File: src/rtl/and_net_settle_monitor_pkg.sv
// Shared definitions for the AND-network settle monitor: FSM state
// encoding, synchroniser depth, comparison start cycle and glitch width.
`timescale 1ns/1ps
package and_net_pkg;

  typedef enum logic [1:0] {
    IDLE   = 2'd0,
    WAIT   = 2'd1,
    STABLE = 2'd2,
    REPORT = 2'd3
  } state_t;

  // Number of flops between the asynchronous net output and the FSM.
  localparam int SYNC_STAGES = 2;

  // First cnt value at which the synchronised output reflects post-launch
  // data (launch edge + SYNC_STAGES sampling edges).
  localparam int CMP_START = 3;

  // Width of the saturating glitch counter.
  localparam int GLITCH_W = 4;

  // Increment that sticks at the all-ones value instead of wrapping.
  function automatic logic [GLITCH_W-1:0] sat_inc(input logic [GLITCH_W-1:0] v);
    return (&v) ? v : v + GLITCH_W'(1);
  endfunction

endpackage

File: src/rtl/and_net_settle_monitor_sync2.sv
// Multi-flop synchroniser for a single asynchronous bit; all flops clear
// to 0 on reset so the first synchronised value after reset is known.
`timescale 1ns/1ps
module sync2
  import and_net_pkg::*;
(
  input  logic clock,
  input  logic reset_n,
  input  logic d,
  output logic q
);

  logic [SYNC_STAGES-1:0] chain;

  // Shift the asynchronous input through the synchroniser chain.
  always_ff @(posedge clock or negedge reset_n) begin
    if (!reset_n) begin
      chain <= '0;
    end else begin
      chain <= {chain[SYNC_STAGES-2:0], d};
    end
  end

  assign q = chain[SYNC_STAGES-1];

endmodule

File: src/rtl/and_net_settle_monitor.sv
// Launch-and-measure wrapper for the four-input AND delay network.
// Drives a registered test vector onto the network, synchronises the
// network output, and reports settle time, glitch count and timeout.
//
// Launch handshake: a launch is accepted on any rising clock edge where
// launch_valid && launch_ready. launch_ready is high only in IDLE, so while
// a measurement is in flight launch_valid is ignored and launch_vec may
// change freely without affecting drv_vec.
`timescale 1ns/1ps
module and_net_settle_monitor
  import and_net_pkg::*;
#(
  parameter int CNT_W      = 8,
  parameter int STABLE_CNT = 2,
  parameter int TIMEOUT    = 200
) (
  input  logic                clock,
  input  logic                reset_n,
  input  logic                launch_valid,
  output logic                launch_ready,
  input  logic [3:0]          launch_vec,
  output logic [3:0]          drv_vec,
  input  logic                net_out,
  output logic                expected,
  output logic                done,
  output logic [CNT_W-1:0]    settle_cycles,
  output logic                timeout,
  output logic [GLITCH_W-1:0] glitches,
  output logic [1:0]          dbg_state
);

  localparam logic [1:0] ST_IDLE   = IDLE;
  localparam logic [1:0] ST_WAIT   = WAIT;
  localparam logic [1:0] ST_STABLE = STABLE;
  localparam logic [1:0] ST_REPORT = REPORT;

  localparam logic [CNT_W-1:0] CMP_START_C = CNT_W'(CMP_START);
  localparam logic [CNT_W-1:0] TIMEOUT_C   = CNT_W'(TIMEOUT);
  localparam logic [CNT_W-1:0] STABLE_C    = CNT_W'(STABLE_CNT);

  logic [1:0]       state;
  logic             s;
  logic             s_prev;
  logic [CNT_W-1:0] cnt;
  logic [CNT_W-1:0] stab;
  logic [CNT_W-1:0] first;

  logic             cmp_en;
  logic             match;
  logic             toggled;
  logic [CNT_W-1:0] stab_nxt;

  sync2 u_sync (
    .clock   (clock),
    .reset_n (reset_n),
    .d       (net_out),
    .q       (s)
  );

  // Delayed copy of the synchronised output for transition detection.
  always_ff @(posedge clock or negedge reset_n) begin
    if (!reset_n) begin
      s_prev <= 1'b0;
    end else begin
      s_prev <= s;
    end
  end

  // Blanking: before CMP_START the synchroniser still holds pre-launch data.
  assign cmp_en   = (cnt >= CMP_START_C);
  assign match    = (s == expected);
  assign toggled  = (s != s_prev);
  // A match in WAIT starts a new run of one; in STABLE it extends the run.
  assign stab_nxt = (state == ST_WAIT) ? CNT_W'(1) : stab + CNT_W'(1);

  assign launch_ready = (state == ST_IDLE);
  assign dbg_state    = state;

  // Measurement FSM: launch, blank, watch for a stable match, report.
  always_ff @(posedge clock or negedge reset_n) begin
    if (!reset_n) begin
      state         <= ST_IDLE;
      drv_vec       <= '0;
      expected      <= 1'b0;
      done          <= 1'b0;
      settle_cycles <= '0;
      timeout       <= 1'b0;
      glitches      <= '0;
      cnt           <= '0;
      stab          <= '0;
      first         <= '0;
    end else begin
      done <= 1'b0;
      case (state)
        ST_IDLE: begin
          if (launch_valid) begin
            drv_vec  <= launch_vec;
            expected <= &launch_vec;
            cnt      <= CNT_W'(1);
            stab     <= '0;
            glitches <= '0;
            timeout  <= 1'b0;
            state    <= ST_WAIT;
          end
        end

        ST_WAIT, ST_STABLE: begin
          if (cmp_en && toggled) begin
            glitches <= sat_inc(glitches);
          end
          // Timeout wins over a settle completing on the same edge.
          if (cnt == TIMEOUT_C) begin
            settle_cycles <= TIMEOUT_C;
            timeout       <= 1'b1;
            done          <= 1'b1;
            state         <= ST_REPORT;
          end else begin
            cnt <= cnt + CNT_W'(1);
            if (cmp_en) begin
              if (match) begin
                stab <= stab_nxt;
                if (state == ST_WAIT) begin
                  first <= cnt;
                end
                if (stab_nxt == STABLE_C) begin
                  settle_cycles <= (state == ST_WAIT) ? cnt : first;
                  done          <= 1'b1;
                  state         <= ST_REPORT;
                end else begin
                  state <= ST_STABLE;
                end
              end else begin
                stab  <= '0;
                state <= ST_WAIT;
              end
            end
          end
        end

        ST_REPORT: begin
          state <= ST_IDLE;
        end

        default: begin
          state <= ST_IDLE;
        end
      endcase
    end
  end

endmodule

File: config.mk
export PLATFORM = ihp-sg13g2
export DESIGN_NAME = and_net_settle_monitor
export DESIGN_NICKNAME = d
export VERILOG_FILES = /design/src/rtl/and_net_settle_monitor_pkg.sv /design/src/rtl/and_net_settle_monitor_sync2.sv /design/src/rtl/and_net_settle_monitor.sv
export SDC_FILE = /design/constraint.sdc
export NUM_CORES = 1
export LEC_CHECK = 0
export BUFFER_PORTS_ARGS = -buffer_cell sg13g2_buf_2
export CAP_MARGIN = 40
export CORE_MARGIN = 20
export CORE_UTILIZATION = 58
export DETAILED_ROUTE_END_ITERATION = 6
export GPL_ROUTABILITY_DRIVEN = 0
export PLACE_DENSITY = 0.81
export RECOVER_POWER = 25
export SYNTH_ARGS = -nofsm -noshare
export SYNTH_HDL_FRONTEND = slang
export SYNTH_SLANG_ARGS = --single-unit
File: constraint.sdc
create_clock -name clock -period 1.4 [get_ports clock]
set_clock_uncertainty 0.15 [all_clocks]
set_input_delay 0.07 -clock clock [delete_from_list [all_inputs] [get_ports clock]]
set_output_delay 0.07 -clock clock [all_outputs]
set_load 0.02 [all_outputs]
==> flow_summary.toml, run 1 <==
[power_and_ir_drop]
p_comb_share_pct = 37.4
p_sw_share_pct = 30.5
power_frac_clock_pct = 10.6
p_leak_nw = 154
p_per_area_nw_per_um2 = 927
ir_drop_v = 0.0105
p_int_w = 0.00347
power_w = 0.00500
power_frac_seq_pct = 52.0
power_switching_w = 0.00152

[worst_setup_path]
endpoint_kind = "flip-flop"
critPathMaxFanout = 7
cp_slowest_stage_delay_ps = 250
arrival_ps = 1310
crit_type = "reg2reg"
ff2ff_path_depth = 6
critPathSlowestCell = "dfrbpq_1"
critical_path_buf_inv_count = 2
crit_family = "simple AND/OR/NAND/NOR gates"
critical_path_depth = 6
required_ps = 1370
worst_setup_path_start_kind = "flip-flop"
crit_chain = "xnor2_1 > buf_1 > nor2_1 > nand4_1 > mux2_1 > inv_1"

[detailed_routing]
drt-vias-per-instance = 6.33
drtIter0Drc = 78
ant_nets = 0
wl_per_cell_um = 23.7
post-route-drc-count = 0
firstDrtPassIters = 4
drt-total-wl_mm = 8.28
via_count = 2210

[worst_hold_path]
hold_path_class = "reg2reg"
min_delay_path_depth = 0

[global_routing]
grt_pass1_vias = 2191
track_usage_pct = 7.16
grt_pass1_wl_mm = 13.2
grt_antenna_before_repair = 0
gr-total-overflow = 0
grt_max_degree = 9

[synthesis]
yosys_warnings = 1
synth_nets = 269
ys_seq_area_share_pct = 51.2
syn-cell-area_um2 = 4600
ys_ff_latch = 48
ys.flop_type = "dfrbpq_1"
avgSynthCellArea_um2 = 17.6
synth_cell_types = 33
syn_inst = 261

[clocking]
ctsRootBufferMaster = "buf_4"
clk_pin_slew_worst_paths_ps = 50
cts_sinks = 48
clock_latency_ps = 230
cts_tree = "done"
numCtsBuffers = 9
htree_levels = 3
clockBufferDepth = 2

[floorplan]
tapCellCount = 0
die-width_um = 129
die_area_um2 = 16600
rows = 22
core_um2 = 7380
start_util_pct = 62.2
die_h_um = 129
ioPinCount = 30

[place]
dp_hpwl_mm = 6.21
io_buffers = 29

[sta]
period_share_pct = 95.6
worst-slew-pin-transition_ps = 279
slew_violations = 0
slew_headroom_pct = 88.9
drv_fanout = 0
setup_viol = 0
hold_viol = 0
max_freq_ghz = 0.747
final.min_clock_period_ps = 1340

[finish]
antenna_cells = 0
layout.nets = 359
fill_cells = 349
layout-drive-gt1-share_pct = 14.0
final_common_cell = "buf_1"
final_cell_mix = "53 x buf_1, 46 x dfrbpq_1, 28 x o21ai_1"
area_growth_pct = 17.3
final_util_pct = 73.0

[run]
drv_cap = 0

[run_status]
status = "finished, final reports clean"
==> final cells by class <==
class	instances	area, µm²	share of cell area [%]
sequential	48	2360	43.7
inverter	12	65.3	1.21
clock buffer	9	131	2.42
multi-input combinational	191	2060	38.3
timing repair buffer	89	775	14.4
==> worst paths after layout <==
kind                                 start          endpoint  slack, ps
setup / recovery              dbg_state[0]            cnt[5]         60
hold / removal             u_sync.chain[0]   u_sync.chain[1]         40
setup reg to reg              dbg_state[0]            cnt[5]         60
hold reg to reg            u_sync.chain[0]   u_sync.chain[1]         40
max in group asynchronous          reset_n  settle_cycles[5]        270
min in group asynchronous          reset_n   u_sync.chain[1]        310
==> stage by stage <==
stage | std cells | setup slack (ps) | setup TNS, ps | hold slack [ps] | cell area, µm²
finish | 349 | 61.9 | 0 | 41.8 | 5390
global route | 349 | -16.8 | -36.3 | 51.6 | 5390
CTS | 340 | 17.3 | 0 | 45.5 | 5330
detailed placement | 320 | -25.0 | -95.8 | 12.0 | 5030
global placement | 320 | 32.2 | 0 | 11.6 | 5030
floorplan | 261 | 1.28 | 0 | -47.8 | 4600
==> kinds of logic after synthesis <==
| kind of cell | share of synthesized area, % |
|---|---|
| AO/OA/AOI/OAI | 11.9 |
| XOR/XNOR | 2.21 |
| buffers and inverters | 4.11 |
| flip-flops | 51.2 |
| multiplexers | 8.33 |
| AND/OR/NAND/NOR | 22.3 |
==> synthesized netlist by cell type, types with 6 or more instances <==
master | number | share of area, %
a21o_1 | 6 | 1.7
a21oi_1 | 8 | 1.6
a22oi_1 | 8 | 1.9
and2_1 | 7 | 1.4
dfrbpq_1 | 48 | 51
inv_1 | 12 | 1.4
mux2_1 | 20 | 7.9
nand2_1 | 24 | 3.8
nand2b_1 | 7 | 1.4
nand3_1 | 12 | 2.4
nor2_1 | 16 | 2.5
nor3_1 | 9 | 1.8
o21ai_1 | 28 | 5.5
==> power by group through the flow <==
stage               combinational (W)  clock, W  sequential, W
CTS                           0.00184  0.000536        0.00260
floorplan                     0.00117         0        0.00269
global placement              0.00177         0        0.00260
global route                  0.00204  0.000585        0.00263
detailed placement            0.00180         0        0.00262
finish                        0.00187  0.000529        0.00260
==> worst register-to-register path: cells and delay by family (launching register included) <==
family | cells | stage delay, ps
xor gates and xnor gates | 1 | 180
buffers and inverters | 2 | 190
DFF | 1 | 250
muxes | 1 | 160
and+or+nand+nor | 2 | 290
==> state kept, by name, indices dropped and copies added, names as in the netlist <==
signal / count
expected: 1
u_sync.chain: 2
timeout: 1
stab: 8
s_prev: 1
drv_vec: 4
glitches: 4
done: 1
first: 8
cnt: 8
dbg_state: 2
settle_cycles: 8
==> what timing repair did <==
item	CTS	global route
setup endpoints to repair	6	15
pin swaps	1	4
resized for setup	1	7
hold endpoints to repair	10	0
hold buffers	8	0
setup buffers	3	9
==> layer usage <==
metal   share of wire (%)  wire length (µm)  GRT usage (%)
Metal2                 52              4310           18.3
Metal3                 45              3730           11.1
Metal4                2.8               232         0.0287
Metal5               0.13                11              0
No activity file was read; power rests on OpenSTA's default activity.
==> run 2: changes to the inputs <==
- RECOVER_POWER: 25 -> default
- REMOVE_ABC_BUFFERS: default -> 1
- clock period: 1.4 -> 1.46 ns (I/O delays scaled with it)
==> run 2 against run 1 <==
Effect of this change:
- via count down 5.1%
- largest power group unchanged
- design area down 2.6%
- worst setup slack better by 17 ps
- combinational power down 9%
- clock power down 5.7%
- critical path type unchanged
==> flow_summary.toml, run 2 (same netlist as run 1, synthesis figures left out) <==
[clocking]
cts_sinks = 48
clk_pin_slew_worst_paths_ps = 50
cts_tree = "done"
ctsRootBufferMaster = "buf_4"
htree_levels = 3
clockBufferDepth = 2
clock_latency_ps = 230
numCtsBuffers = 9

[power_and_ir_drop]
power_frac_seq_pct = 53.2
p_leak_nw = 165
p_per_area_nw_per_um2 = 899
p_sw_share_pct = 30.2
power_frac_clock_pct = 10.6
p_comb_share_pct = 36.3
ir_drop_v = 0.0150
p_int_w = 0.00329
power_switching_w = 0.00143

[finish]
layout-drive-gt1-share_pct = 17.7
fill_cells = 337
final_cell_mix = "47 x dfrbpq_1, 38 x buf_2, 28 x o21ai_1"
area_growth_pct = 14.3
final_common_cell = "dfrbpq_1"
antenna_cells = 0
layout.nets = 338
seqCellArea_um2 = 2350
multi_input_comb_area_um2 = 2060

[floorplan]
rows = 22
ioPinCount = 30
core_um2 = 7380
start_util_pct = 62.2
die-width_um = 129
die_h_um = 129
tapCellCount = 0
die_area_um2 = 16600

[global_routing]
track_usage_pct = 6.89
grt_pass1_wl_mm = 12.7
grt_antenna_before_repair = 0
grt_pass1_vias = 2082
grt_max_degree = 9
gr-total-overflow = 0

[place]
io_buffers = 29
dp_hpwl_mm = 6.00

[detailed_routing]
ant_nets = 0
wl_per_cell_um = 24.7
drtIter0Drc = 87
post-route-drc-count = 0
drt-total-wl_mm = 8.11
via_count = 2097
firstDrtPassIters = 4
drt-vias-per-instance = 6.39

[worst_setup_path]
crit_type = "reg2reg"
arrival_ps = 1330
endpoint_kind = "flip-flop"
worst_setup_path_start_kind = "flip-flop"
regToRegSetupSlack_ps = 80
required_ps = 1410
critPathMaxFanout = 6

[sta]
max_freq_ghz = 0.724
setup_viol = 0
timing.hold.ws_ps = 45.7
drv_fanout = 0
hold_viol = 0
period_share_pct = 94.6
worst-slew-pin-transition_ps = 313
slew_violations = 0
rsz0062_at_grt = "no"
final.min_clock_period_ps = 1380
setup_tns_ps = 0
slew_headroom_pct = 87.5

[worst_hold_path]
hold_path_class = "reg2reg"

[run]
drv_cap = 0

[run_status]
status = "finished, final reports clean"
-- run 2: power by group through the flow --
| stage | logic (W) | registers, W | clock network (W) |
|---|---|---|---|
| 2_1_floorplan | 0.000990 | 0.00261 | 0 |
| 3_3_place_gp | 0.00164 | 0.00251 | 0 |
| 3_5_place_dp | 0.00166 | 0.00253 | 0 |
| 4_1_cts | 0.00168 | 0.00250 | 0.000514 |
| 5_1_grt | 0.00186 | 0.00254 | 0.000553 |
| 6_report | 0.00171 | 0.00251 | 0.000499 |
-- run 2: path summary, 6_finish.rpt --
| path | from | to | cells past startpoint |
|---|---|---|---|
| worst max-delay path | stab[2] | settle_cycles[4] | 6 |
| worst min-delay path | u_sync.chain[0] | u_sync.chain[1] | 0 |
| worst max register to register | stab[2] | settle_cycles[4] | 6 |
| worst min register to register | u_sync.chain[0] | u_sync.chain[1] | 0 |
| max in group asynchronous | reset_n | cnt[7] | 4 |
| min in group asynchronous | reset_n | s_prev | 2 |
-- run 2: per-stage QoR --
step / instance area [µm²] / power [W] / util, % / cells / worst slack (ps)
2_1_floorplan: 4470 / 0.00360 / - / 251 / -311
3_3_place_gp: 4950 / 0.00414 / 67.1 / 308 / 84.8
3_5_place_dp: 4950 / 0.00419 / 67.1 / 308 / 72.4
4_1_cts: 5210 / 0.00470 / 70.6 / 325 / 47.3
5_1_grt: 5250 / 0.00496 / 71.1 / 328 / 13.8
6_report: 5250 / 0.00472 / 71.1 / 328 / 79.3
-- run 2: critical path, cell delays in order, from the launching register on --
cell and delay, ps:
dfrbpq_1 240, and4_2 240, mux2_1 200, a22oi_1 140, buf_2 140, o21ai_1 80
o21ai_1 50
-- run 2: per-layer routing --
metal / vias up / wire [µm] / GRT usage [%]
Metal3: 40 / 3680 / 11.0
Metal4: 3 / 229 / 0
Metal1: 1097 / - / -
Metal2: 957 / 4160 / 17.2
Metal5: - / 43 / 0
-- run 2: cell type report --
class	instances	area share, %
Timing Repair Buffer	68	12.2
Sequential cell	48	44.8
Multi-Input combinational cell	191	39.2
Inverter	12	1.24
Clock buffer	9	2.49
-- run 2: repair_timing --
item                                   in CTS  in global routing
gates resized for setup                     0                  8
hold buffers                                8                  0
setup endpoints to repair                   0                 10
setup buffers                               0                  3
endpoints found under the hold margin      12                  0
==> run 3: changes to the inputs <==
- CORE_UTILIZATION: 58 -> 45
- PLACE_DENSITY: 0.81 -> 0.65
- clock period: 1.46 -> 1.47 ns (I/O delays scaled with it)
==> run 3 against run 2 <==
Effect of this change:
- sequential cell count did not move
- hold slack improved by 6.2 ps
- global-route usage fell by 1.2 points
- count of clock-buffer cells in the layout unchanged
- die area increased by 20%
- cell count rose by 2.1%
- combinational power about the same
- first-iteration DRC count grew 24%
- utilization is 18 points lower
- worst setup slack better by 26 ps
- sequential power is 2% lower
- largest cell class unchanged
==> flow_summary.toml, run 3 (same netlist as run 1, synthesis figures left out) <==
[worst_setup_path]
reg2reg_to = "stab[3]"
critPathMaxFanout = 8
cp_slowest_stage_delay_ps = 260
required_ps = 1440
ff2ff_path_depth = 7
critPathSlowestCell = "dfrbpq_1"
endpoint_kind = "flip-flop"
crit_family = "buffers and inverters"
arrival_ps = 1330
regToRegSetupSlack_ps = 100
crit_type = "reg2reg"
r2r-start = "cnt[3]"
crit_chain = "inv_1 > nor4_2 > buf_1 > a221oi_1 > buf_2 > o21ai_1 > a21o_1"
crit_start = "cnt[3]"
worst_setup_path_start_kind = "flip-flop"
critical_path_buf_inv_count = 3

[power_and_ir_drop]
p_per_area_nw_per_um2 = 882
p_comb_share_pct = 36.7
power_w = 0.00468
ir_drop_v = 0.00844
power_frac_clock_pct = 10.5
p_int_w = 0.00327
power_frac_seq_pct = 52.8
power_switching_w = 0.00141
p_leak_nw = 313
p_sw_share_pct = 30.1

[clocking]
clockBufferDepth = 2
htree_levels = 3
clk_pin_slew_worst_paths_ps = 50
clock_latency_ps = 230
cts_sinks = 48
ctsRootBufferMaster = "buf_4"
numCtsBuffers = 9
cts_tree = "done"

[global_routing]
grt_antenna_before_repair = 0
track_usage_pct = 5.73
gr-total-overflow = 0
grt_pass1_wl_mm = 12.7
grt_max_degree = 9
grt_pass1_vias = 2126

[finish]
layout-drive-gt1-share_pct = 15.5
antenna_cells = 0
final_cell_mix = "48 x dfrbpq_1, 33 x buf_1, 32 x buf_2"
fill_cells = 559
final_common_cell = "dfrbpq_1"
area_growth_pct = 15.5
layout.nets = 345

[sta]
period_share_pct = 92.9
setup_tns_ps = 0
hold_viol = 0
timing.hold.ws_ps = 51.9
setup_ws_ps = 105
slew_headroom_pct = 88.0
worst-slew-pin-transition_ps = 302
setup_viol = 0
slew_violations = 0
rsz0062_at_grt = "no"
max_freq_ghz = 0.733
drv_fanout = 0
final.min_clock_period_ps = 1370

[detailed_routing]
drtIter0Drc = 108
drt-vias-per-instance = 6.28
firstDrtPassIters = 4
post-route-drc-count = 0
wl_per_cell_um = 24.2
ant_nets = 0
drt-total-wl_mm = 8.12
via_count = 2104

[worst_hold_path]
min_delay_path_depth = 0
min_to = "u_sync.chain[1]"
min_from = "u_sync.chain[0]"
hold_path_class = "reg2reg"

[floorplan]
die_h_um = 141
rows = 26
ioPinCount = 30
start_util_pct = 46.4
die_area_um2 = 19900
die-width_um = 141
core_um2 = 9910
tapCellCount = 0

[place]
io_buffers = 29
place_ws_ps = 93.4
dp_hpwl_mm = 6.25

[run_status]
status = "finished, final reports clean"

[run]
drv_cap = 0
run 3: changes by cell type in the layout (fill, tap and decap cells not counted), sizes merged:
cell and delta:
buf +7
run 3: power groups by stage:
| stage | Clock, W | Sequential, W | Combinational (W) |
|---|---|---|---|
| after CTS | 0.000513 | 0.00247 | 0.00172 |
| after detailed placement | 0 | 0.00249 | 0.00170 |
| after global routing | 0.000555 | 0.00250 | 0.00188 |
| final | 0.000492 | 0.00247 | 0.00172 |
| after global placement | 0 | 0.00248 | 0.00169 |
| after floorplan | 0 | 0.00259 | 0.000983 |
run 3: metrics by stage:
step | instances | utilization, % | instance area (µm²)
final | 335 | 53.6 | 5310
after global routing | 335 | 53.6 | 5310
after CTS | 334 | 53.4 | 5290
after detailed placement | 317 | 50.7 | 5020
after global placement | 317 | 50.7 | 5020
after floorplan | 251 | - | 4470
run 3: per-layer routing:
| metal | share of wire (%) | routed length, µm | vias up | track usage (%) |
|---|---|---|---|---|
| Metal1 | - | - | 1114 | - |
| Metal2 | 53 | 4270 | 965 | 14.4 |
| Metal3 | 46 | 3740 | 25 | 9.20 |
| Metal4 | 1.3 | 107 | 0 | 0 |
| Metal5 | 0 | 0 | - | 0 |
run 3: layout make-up:
| type | count | area (µm²) | share of cell area (%) |
|---|---|---|---|
| Multi-Input combinational cell | 191 | 2060 | 38.9 |
| Inverter | 12 | 65.3 | 1.23 |
| Clock buffer | 9 | 131 | 2.46 |
| Sequential cell | 48 | 2350 | 44.3 |
| Timing Repair Buffer | 75 | 699 | 13.2 |
run 3: worst max path at each step:
stage / slack [ps] / cells past startpoint / endpoint
4_1_cts: 70 / 6 / settle_cycles[1]
3_3_place_gp: 140 / 6 / settle_cycles[7]
2_1_floorplan: -300 / 4 / stab[0]
5_1_grt: 9 / 8 / settle_cycles[7]
6_report: 100 / 7 / stab[3]
3_5_place_dp: 90 / 6 / settle_cycles[1]
run 3: what timing repair did:
action | CTS | global route
endpoints found under the setup margin | 0 | 6
setup buffers | 0 | 1
hold buffers | 8 | 0
hold endpoints to repair | 10 | 0
resized for setup | 0 | 3
run 3: worst reg2reg max path: stages (launching register included):
cell	delay (ps)
dfrbpq_1	260
inv_1	80
nor4_2	160
buf_1	170
a221oi_1	100
buf_2	160
o21ai_1	60
a21o_1	120
